--- config.mk ---
export PLATFORM = ihp-sg13g2
export DESIGN_NAME = matrix_result_serializer
export DESIGN_NICKNAME = d
export VERILOG_FILES = /design/src/rtl/matrix_result_serializer.sv
export SDC_FILE = /design/constraint.sdc
export NUM_CORES = 1
export LEC_CHECK = 0
export CORE_MARGIN = 18
export CORE_UTILIZATION = 25
export DETAILED_ROUTE_END_ITERATION = 7
export DONT_BUFFER_PORTS = 1
export PLACE_DENSITY_LB_ADDON = 0.08
export SETUP_SLACK_MARGIN = 0.02
export SYNTH_ARGS = -nofsm -noshare
export SYNTH_HDL_FRONTEND = slang
export SYNTH_SLANG_ARGS = --single-unit
--- constraint.sdc ---
create_clock -name clk -period 1.4 [get_ports clk]
set_input_delay 0.07 -clock clk [delete_from_list [all_inputs] [get_ports clk]]
set_output_delay 0.07 -clock clk [all_outputs]
set_load 0.02 [all_outputs]
--- src/rtl/matrix_result_serializer.sv ---
// matrix_result_serializer
// Streams the 3x3 result matrix (N_ELEM elements of ELEM_W bits) out as bytes over a
// valid/ready handshake. Order: C[0]..C[N_ELEM-1], each element LSB byte first; the top
// byte of an element is zero-extended.
// Optional build macro: SERIAL_CHECKSUM_EN appends one XOR checksum byte after the data.
// Every output comes straight from a flop; the FSM lives in one always_ff.

module matrix_result_serializer #(
    parameter int unsigned N_ELEM         = 9,
    parameter int unsigned ELEM_W         = 18,
    // Must satisfy 8*BYTES_PER_ELEM >= ELEM_W.
    parameter int unsigned BYTES_PER_ELEM = 3
) (
    input  logic                       clk,
    input  logic                       reset,
    input  logic                       enable,
    input  logic [N_ELEM*ELEM_W-1:0]   c_flat,
    input  logic                       out_ready,
    output logic [7:0]                 out_data,
    output logic                       out_valid,
    output logic                       busy,
    output logic                       done
);

    localparam int unsigned EW  = (N_ELEM > 1) ? $clog2(N_ELEM) : 1;
    localparam int unsigned BW  = (BYTES_PER_ELEM > 1) ? $clog2(BYTES_PER_ELEM) : 1;
    localparam int unsigned PW  = 8 * BYTES_PER_ELEM;

    typedef enum logic [1:0] {
        StIdle,
        StLoad,
        StSend,
        StFin
    } state_e;

    state_e                      r_state;
    logic [N_ELEM*ELEM_W-1:0]    r_shadow;
    logic [EW-1:0]               r_elem_idx;
    logic [BW-1:0]               r_byte_idx;
    logic [7:0]                  r_out_data;
    logic                        r_out_valid;
    logic                        r_busy;
    logic                        r_done;
`ifdef SERIAL_CHECKSUM_EN
    logic [7:0]                  r_csum;
    // Set once the last data byte has gone; the byte on the bus is then the checksum.
    logic                        r_in_csum;
`endif

    logic                        w_last_byte;
    logic                        w_last_data;
    logic [EW-1:0]               w_nxt_elem_idx;
    logic [BW-1:0]               w_nxt_byte_idx;
    logic [ELEM_W-1:0]           w_sel_elem;
    logic [PW-1:0]               w_sel_padded;
    logic [7:0]                  w_sel_byte;
    logic [PW-1:0]               w_first_padded;
    logic [7:0]                  w_first_byte;

    // Index advance: byte index wraps per element, element index steps on the wrap.
    always_comb begin
        w_last_byte = (r_byte_idx == BW'(BYTES_PER_ELEM - 1));
        w_last_data = w_last_byte && (r_elem_idx == EW'(N_ELEM - 1));
        if (w_last_byte) begin
            w_nxt_byte_idx = '0;
            w_nxt_elem_idx = r_elem_idx + EW'(1);
        end else begin
            w_nxt_byte_idx = r_byte_idx + BW'(1);
            w_nxt_elem_idx = r_elem_idx;
        end
    end

    // Select the byte that goes on the bus after the current transfer.
    always_comb begin
        w_sel_elem = '0;
        for (int unsigned i = 0; i < N_ELEM; i++) begin
            if (w_nxt_elem_idx == EW'(i)) begin
                w_sel_elem = r_shadow[i*ELEM_W +: ELEM_W];
            end
        end
        w_sel_padded               = '0;
        w_sel_padded[ELEM_W-1:0]   = w_sel_elem;
        w_sel_byte = '0;
        for (int unsigned j = 0; j < BYTES_PER_ELEM; j++) begin
            if (w_nxt_byte_idx == BW'(j)) begin
                w_sel_byte = w_sel_padded[j*8 +: 8];
            end
        end
    end

    // First byte is taken from c_flat directly so it is on the bus right after LOAD.
    always_comb begin
        w_first_padded             = '0;
        w_first_padded[ELEM_W-1:0] = c_flat[ELEM_W-1:0];
        w_first_byte               = w_first_padded[7:0];
    end

    // Control FSM with registered outputs.
    always_ff @(posedge clk) begin
        if (reset) begin
            r_state     <= StIdle;
            r_shadow    <= '0;
            r_elem_idx  <= '0;
            r_byte_idx  <= '0;
            r_out_data  <= '0;
            r_out_valid <= 1'b0;
            r_busy      <= 1'b0;
            r_done      <= 1'b0;
`ifdef SERIAL_CHECKSUM_EN
            r_csum      <= '0;
            r_in_csum   <= 1'b0;
`endif
        end else begin
            unique case (r_state)
                StIdle: begin
                    r_out_data  <= '0;
                    r_out_valid <= 1'b0;
                    r_done      <= 1'b0;
                    if (enable) begin
                        r_state <= StLoad;
                        r_busy  <= 1'b1;
                    end else begin
                        r_busy  <= 1'b0;
                    end
                end

                StLoad: begin
                    if (!enable) begin
                        r_state     <= StIdle;
                        r_busy      <= 1'b0;
                        r_out_valid <= 1'b0;
                        r_out_data  <= '0;
                    end else begin
                        r_shadow    <= c_flat;
                        r_elem_idx  <= '0;
                        r_byte_idx  <= '0;
                        r_out_data  <= w_first_byte;
                        r_out_valid <= 1'b1;
                        r_state     <= StSend;
`ifdef SERIAL_CHECKSUM_EN
                        r_csum      <= '0;
                        r_in_csum   <= 1'b0;
`endif
                    end
                end

                StSend: begin
                    if (!enable) begin
                        // Abort: drop the stream without ever raising done.
                        r_state     <= StIdle;
                        r_busy      <= 1'b0;
                        r_out_valid <= 1'b0;
                        r_out_data  <= '0;
                    end else if (out_ready) begin
`ifdef SERIAL_CHECKSUM_EN
                        if (r_in_csum) begin
                            r_state     <= StFin;
                            r_busy      <= 1'b0;
                            r_done      <= 1'b1;
                            r_out_valid <= 1'b0;
                            r_out_data  <= '0;
                        end else if (w_last_data) begin
                            // Final accumulate folded straight into the checksum byte.
                            r_csum      <= r_csum ^ r_out_data;
                            r_out_data  <= r_csum ^ r_out_data;
                            r_in_csum   <= 1'b1;
                        end else begin
                            r_csum      <= r_csum ^ r_out_data;
                            r_elem_idx  <= w_nxt_elem_idx;
                            r_byte_idx  <= w_nxt_byte_idx;
                            r_out_data  <= w_sel_byte;
                        end
`else
                        if (w_last_data) begin
                            r_state     <= StFin;
                            r_busy      <= 1'b0;
                            r_done      <= 1'b1;
                            r_out_valid <= 1'b0;
                            r_out_data  <= '0;
                        end else begin
                            r_elem_idx  <= w_nxt_elem_idx;
                            r_byte_idx  <= w_nxt_byte_idx;
                            r_out_data  <= w_sel_byte;
                        end
`endif
                    end
                end

                StFin: begin
                    r_out_valid <= 1'b0;
                    r_out_data  <= '0;
                    r_busy      <= 1'b0;
                    if (!enable) begin
                        r_state <= StIdle;
                        r_done  <= 1'b0;
                    end else begin
                        r_done  <= 1'b1;
                    end
                end

                default: begin
                    r_state <= StIdle;
                end
            endcase
        end
    end

    assign out_data  = r_out_data;
    assign out_valid = r_out_valid;
    assign busy      = r_busy;
    assign done      = r_done;

endmodule

==> metrics.md, run 1 <==
| Metric | Value |
|---|---|
| Status | `complete, but fails checks` |
| Failing checks | `hold timing, fanout limit` |
| Cells after synthesis | `about 1100` |
| CTS tree | `done` |
| Setup TNS | `0 ps` |
| Core ar. | `69000 sq um` |
| Num CTS Buffers | `between 40 and 50` |
| Metal2 wire length | `25500 microns` |
| RePlAce Congestion | `approximately 0.52` |
| CTS H-tree lvls | `5` |
| Synth Register Bits | `181` |
| Initial Utilization | `25.5%` |
| 1st-pass router iterations | `4` |
| Post-synth cell types | `32` |
| Placed Cells | `1371` |
| Synthesis-to-finish area growth | `40.2%` |
| Pwr per Cell Area | `534 nW/um^2` |
| Gr ovfl total | `0` |
| Worst setup SP type | `flop` |
| Largest area contributor in the netlist | `dfrbpq_1` |
| CP Max Fanout | `6` |
| Commonest cells in the netlist | `351 x nand2_1, 184 x a21oi_1, 181 x dfrbpq_1` |
| Fmax achieved | `728 MHz` |
| Longest Clk Path Bufs | `3` |
| P_leak | `2920 nW` |
| WHS Endpoint | `r_shadow[149]$_SDFFE_PP0P_` |
| Rows | `69` |
| Cell area after layout | `24600 sq um` |
| Drc violations | `0` |
| Hold path cells | `1` |
| Die area | `around 91000 sq um` |
| Crit path capture type | `flop` |
| Synthesized area | `approximately 18000 sq um` |
| Die Wd | `301 microns` |
| Worst R2R Setup Slack | `30 ps` |
| Yosys top cell area share | `50.5%` |
| Most common cell in the synthesized netlist | `nand2_1` |
| Reg2reg path depth | `6` |
| Slew Viols, Final | `0` |
| Nets | `1778` |
| Synth top area cells | `dfrbpq_1 50%, nand2_1 14%, a21oi_1 9.5%` |
| Syn. warnings | `1` |
| Vias in the first global route | `between 9000 and 10000` |
| Tcrit/Tclk final | `a little over nine tenths` |
| Final hold violations | `around 180` |
| Initial antenna violation count | `0` |
| First-pass GRT wire length | `72900 microns` |
| Register area share after synthesis | `between 50% and 60%` |
| Hold_sp | `reset` |
| Slew margin rel. | `90.1%` |
| Final std cells w/o fill | `1621` |
| Dpl hpwl | `approximately 40000 microns` |
| N_diodes | `0` |
| Setup CP Type | `reg2reg` |
| Worst vdd ir | `0.0112 V` |
| Period minus WS final | `1370 ps` |
| RSZ-0062 raised after global routing | `yes` |
| Num tapcells | `0` |
| WL Metal3 | `24900 microns` |
| Hold Worst Slack | `-250 ps` |
| DR vias/cell | `5.47` |
| Actual slew at the worst max-slew pin | `249 ps` |
| R2R Path Start | `r_elem_idx[2]$_SDFFE_PP0P_` |
| Post-Place Cell Area | `19900 sq um` |
| Sink Count | `181` |
| Setup Viol. Count Final | `0` |
| DR WL Metal4 | `525 microns` |
| Crit path required time | `1650 ps` |
| Post-DRT Antenna Nets | `0` |
| Avg Cell Area, Syn | `between 15 and 20 sq um` |
| Total global-route track usage | `between 7 and 8%` |
| Max-cap violation count | `0` |
| Clock Root Buffer | `buf_8` |
| CP arrival | `about 1600 ps` |
| Number of I/O port buffers | `0` |
| Starting DRC count in detailed routing | `373` |
| Hold Path Class | `in2reg` |
| Io pins | `roughly 180` |
| Synth Flop Type | `dfrbpq_1` |
| Filler instances | `4455` |
| Clk pin slew, worst setup/hold paths | `about 30 ps` |
| DRT Wirelength | `50900 microns` |
| R2r endpoint | `out_data[6]$_SDFFE_PP0P_` |
| Total Power | `13.2 mW` |
| Die Y | `301 microns` |
| Share of layout cells above drive strength 1 | `10.9%` |
| DR WL/cell | `around 31 microns` |
| Clock skew | `4.27 ps` |
| Pin count of the biggest net entering global routing | `177` |
| Worst-Skew Late Latency | `approximately 380 ps` |
| DR vias | `8860` |
| Max-fanout violation count | `1` |
cells by family (layout without fill, tap and decap cells):
group / after synthesis / in the layout / share of synthesized area, %
other cells: 1 / 181 / 0.0413
flops: 181 / 181 / 50.5
buf+inv: 121 / 449 / 5.85
mux: 45 / 45 / 6.01
simple gates: 500 / 500 / 22.9
compound gates: 265 / 265 / 14.8
registers in the layout, summed over array words and instances, names as in the netlist:
name,count
r_elem_idx,4
r_byte_idx,2
done,1
r_state,2
busy,1
r_shadow,162
out_data,8
out_valid,1
layout make-up:
cell class / instances / area, sq um / share of cell area (%)
Clock inverter: 11 / 59.9 / 0.243
Clock buffer: 49 / 1500 / 6.10
Timing Repair Buffer: 369 / 5030 / 20.4
Sequential cell: 181 / 8880 / 36.0
Multi-Input combinational cell: 810 / 7740 / 31.4
Tie cell: 181 / 1310 / 5.33
Inverter: 20 / 114 / 0.464
through the flow:
| step | utilization, % | worst slack, ps |
|---|---|---|
| after floorplan | - | 104 |
| after global placement | 28.8 | -115 |
| after detailed placement | 28.8 | -200 |
| after CTS | 35.0 | 21.2 |
| after global routing | 35.7 | -43.6 |
| final | 35.7 | 27.3 |
worst max-delay path, cell delays in order (launching register included):
cell	delay, ps
dfrbpq_2	230
buf_8	120
mux4_1	280
a22oi_1	210
a21oi_1	120
nor4_1	180
a221oi_1	100
power by group:
group,switching [mW],internal [mW],total (mW)
clock,1.75,3.42,5.18
sequential,0.0730,7.19,7.26
combinational,0.303,0.416,0.720
total,2.13,11.0,13.2
what timing repair did:
item                                    CTS  global route
hold endpoints to repair                181           174
hold buffers                            165             1
endpoints found under the setup margin   28            55
pin swaps                                 8            35
cloned                                    0             0
resized for setup                        16            45
setup buffers                             1            25
routing by layer:
metal,track usage [%],vias up,part of all wire (%)
Metal2,16.5,3995,50
Metal1,-,4782,-
Metal3,13.2,83,49
Metal4,0,0,1.0
Metal5,0,-,0
placed cells by master (no fill, tap or decap), drive strengths merged:
| master | instances |
|---|---|
| nor2b | 14 |
| nand3b | 5 |
| o21ai | 27 |
| inv | 31 |
| or2 | 9 |
| and2 | 11 |
| nand2 | 351 |
| mux4 | 12 |
| dlygate4sd3 | 166 |
| nand4 | 17 |
| nand2b | 18 |
| or3 | 2 |
| a221oi | 21 |
| buf | 252 |
| nand3 | 21 |
| tiehi | 181 |
| and3 | 7 |
| a22oi | 25 |
| dfrbpq | 181 |
| mux2 | 33 |
| a21oi | 184 |
| nor4 | 5 |
| nor3 | 15 |
| a21o | 8 |
| nor2 | 23 |
| and4 | 2 |
worst max path at each step:
| stage | startpoint | end | slack, ps | cells after the start |
|---|---|---|---|---|
| final | r_elem_idx[2]$_SDFFE_PP0P_ | out_data[6]$_SDFFE_PP0P_ | 30 | 6 |
| after floorplan | r_byte_idx[1]$_SDFFE_PP0P_ | out_data[3]$_SDFFE_PP0P_ | 100 | 9 |
| after global placement | r_elem_idx[1]$_SDFFE_PP0P_ | out_data[0]$_SDFFE_PP0P_ | -120 | 8 |
| after CTS | r_byte_idx[0]$_SDFFE_PP0P_ | out_data[0]$_SDFFE_PP0P_ | 20 | 9 |
| after detailed placement | r_state[0]$_SDFFE_PP0P_ | r_shadow[36]$_SDFFE_PP0P_ | -200 | 11 |
| after global routing | r_elem_idx[2]$_SDFFE_PP0P_ | out_data[2]$_SDFFE_PP0P_ | -40 | 9 |
No activity file was read; power rests on OpenSTA's default activity.
==> run 2, diff against run 1 <==
--- a/config.mk
+++ b/config.mk
@@ -5,7 +5,7 @@
 export SDC_FILE = /design/constraint.sdc
 export NUM_CORES = 1
 export LEC_CHECK = 0
-export CORE_MARGIN = 18
+export CORE_MARGIN = 22
 export CORE_UTILIZATION = 25
 export DETAILED_ROUTE_END_ITERATION = 7
 export DONT_BUFFER_PORTS = 1
==> metrics.md, run 2 (same netlist as run 1, synthesis figures left out) <==
| Metric | Value |
|---|---|
| Status | `complete, but fails checks` |
| Failing checks | `fanout limit` |
| Clk pwr share | `39.3%` |
| Die area | `95600 sq um` |
| Num tapcells | `0` |
| N_diodes | `0` |
| Crit path capture type | `flop` |
| Nets | `1774` |
| Logic gate share of total power | `5.8%` |
| Commonest non-fill, non-tap cells in the layout | `351 x nand2_1, 181 x tiehi, 179 x a21oi_1, 175 x dfrbpq_1, 166 x dlygate4sd3_1` |
| Setup CP Type | `reg2reg` |
| P_leak | `2930 nW` |
| CP Max Fanout | `7` |
| Io pins | `177` |
| Vias in the first global route | `9745` |
| DR WL/cell | `between 30 and 40 microns` |
| Longest Clk Path Bufs | `3` |
| Worst vdd ir | `0.0113 V` |
| Die Y | `a little over 300 microns` |
| CTS H-tree lvls | `5` |
| Clock skew | `9.62 ps` |
| Worst R2R Setup Slack | `between 20 and 25 ps` |
| RePlAce Congestion | `0.522` |
| Total Power | `about 13 mW` |
| Rows | `69` |
| Initial Utilization | `25.4%` |
| Sw Ratio | `16.7%` |
| Slowest cell delay on critical path | `between 200 and 300 ps` |
| Slew Viols, Final | `0` |
| Hold Worst Slack | `roughly 36 ps` |
| Post-DRT Antenna Nets | `0` |
| Clock Root Buffer | `buf_8` |
| Buf/Inv on CP | `2` |
| Seq pwr share | `54.9%` |
| DR vias | `8926` |
| Slowest stage cell, crit path | `dfrbpq_2` |
| Max FFs per register | `between 150 and 200` |
| DRT Wirelength | `53300 microns` |
| Max-cap violation count | `0` |
| Worst-Skew Late Latency | `390 ps` |
| Hold_sp | `enable` |
| Drc violations | `0` |
| Starting DRC count in detailed routing | `376` |
| Post-Place Cell Area | `between 15000 and 20000 sq um` |
| Psw | `2.20 mW` |
| Final hold violations | `0` |
| Gr ovfl total | `0` |
| Internal power | `11.0 mW` |
| R2r endpoint | `out_data[4]$_SDFFE_PP0P_` |
| Share of layout cells above drive strength 1 | `10.9%` |
| CTS tree | `done` |
| Crit path required time | `approximately 1700 ps` |
| 1st-pass router iterations | `4` |
| Tcrit/Tclk final | `98.4%` |
| DR vias/cell | `5.52` |
| Total global-route track usage | `around 7.3%` |
| Commonest non-fill, non-tap cell in the layout | `nand2_1` |
| Cell area after layout | `around 25000 sq um` |
| Num CTS Buffers | `49` |
| Clk pin slew, worst setup/hold paths | `30 ps` |
| Worst setup SP type | `flop` |
| Max-fanout violation count | `4` |
| CP cell instances | `buf_8 -> buf_8 -> mux4_1 -> a22oi_1 -> a21oi_1 -> nor4_1 -> a221oi_1` |
| Slew margin rel. | `approximately nine tenths` |
| Core ar. | `69100 sq um` |
| Setup ws final | `around 22 ps` |
| CP arrival | `1630 ps` |
| Largest Register | `r_shadow` |
| Pwr per Cell Area | `539 nW/um^2` |
| Reg2reg path depth | `7` |
| Hold Path Class | `in2reg` |
| Place WS | `-119 ps` |
| Synthesis-to-finish area growth | `39.6%` |
| Stages on the worst setup path | `7` |
| Actual slew at the worst max-slew pin | `237 ps` |
| Pin count of the biggest net entering global routing | `177` |
| WHS Endpoint | `r_shadow[6]$_SDFFE_PP0P_` |
| Cell mode on critical path | `buf_8` |
| RSZ-0062 raised after global routing | `yes` |
| Period minus WS final | `1380 ps` |
| Fmax achieved | `726 MHz` |
| Initial antenna violation count | `0` |
| CP top delay family | `compound AO/OA/AOI/OAI gates` |
| Sink Count | `181` |
| R2R Path Start | `r_elem_idx[2]$_SDFFE_PP0P_` |
| Die Wd | `309 microns` |
| Setup Viol. Count Final | `0` |
| Dpl hpwl | `41300 microns` |
| Hold path cells | `4` |
| First-pass GRT wire length | `75900 microns` |
| Number of I/O port buffers | `0` |
## run 2: changes by cell type in the layout (fill, tap and decap cells not counted), moves of 2 or more
cell / change
nand2_2: -5
nor2_1: +2
nor2_2: -2
nand2_1: +5
buf_2: +4
nor4_2: +2
nor4_1: -2
nand2b_2: +2
nand2b_1: -2
buf_16: -3
buf_1: -5
## run 2: stage by stage
| stage | cells | util, % | TNS, ps |
|---|---|---|---|
| 2_1_floorplan | 1293 | - | 0 |
| 3_3_place_gp | 1358 | 28.4 | -593 |
| 3_5_place_dp | 1358 | 28.4 | -545 |
| 4_1_cts | 1591 | 34.8 | 0 |
| 5_1_grt | 1617 | 35.5 | -188 |
| 6_report | 1617 | 35.5 | 0 |
## run 2: routing by layer
layer	track usage (%)	vias to the layer above	wire length [microns]
Metal5	0	-	11
Metal4	0	4	618
Metal3	12.7	109	25800
Metal2	16.8	4032	26900
Metal1	-	4781	-
## run 2: worst max-delay path by stage
stage | from | endpoint | slack, ps
global route | r_byte_idx[1]$_SDFFE_PP0P_ | out_data[6]$_SDFFE_PP0P_ | -40
finish | r_elem_idx[2]$_SDFFE_PP0P_ | out_data[4]$_SDFFE_PP0P_ | 20
global placement | r_elem_idx[1]$_SDFFE_PP0P_ | out_data[4]$_SDFFE_PP0P_ | -160
floorplan | r_byte_idx[1]$_SDFFE_PP0P_ | out_data[3]$_SDFFE_PP0P_ | 100
detailed placement | r_elem_idx[1]$_SDFFE_PP0P_ | out_data[4]$_SDFFE_PP0P_ | -120
CTS | r_elem_idx[0]$_SDFFE_PP0P_ | out_data[4]$_SDFFE_PP0P_ | 10
## run 2: timing repair
action / in CTS / in global routing
endpoints found under the setup margin: 13 / 97
gates cloned: 0 / 0
gates resized for setup: 18 / 44
hold buffers: 164 / 4
setup buffers: 9 / 21
pin swaps: 9 / 30
hold endpoints to repair: 181 / 134
## run 2: cell type report
type	instances	area (sq um)
clock buffer	49	1500
clock inverter	11	59.9
fill	4500	44600
inverter	20	112
multi-input combinational	810	7770
sequential	181	8880
tie	181	1310
timing repair buffer	365	4900
## run 2: power by group through the flow
stage | Sequential [mW] | Clock [mW] | Combinational [mW]
final | 7.27 | 5.20 | 0.765
after global routing | 7.28 | 5.56 | 0.851
after CTS | 7.27 | 5.32 | 0.695
after detailed placement | 7.34 | 0 | 0.401
after global placement | 7.34 | 0 | 0.399
after floorplan | 7.29 | 0 | 0.317
## run 2: tightest hold or removal path, cell delays in order
cell and delay [ps]:
nand2_1 70, buf_4 130, nand2_1 50, a21oi_1 50
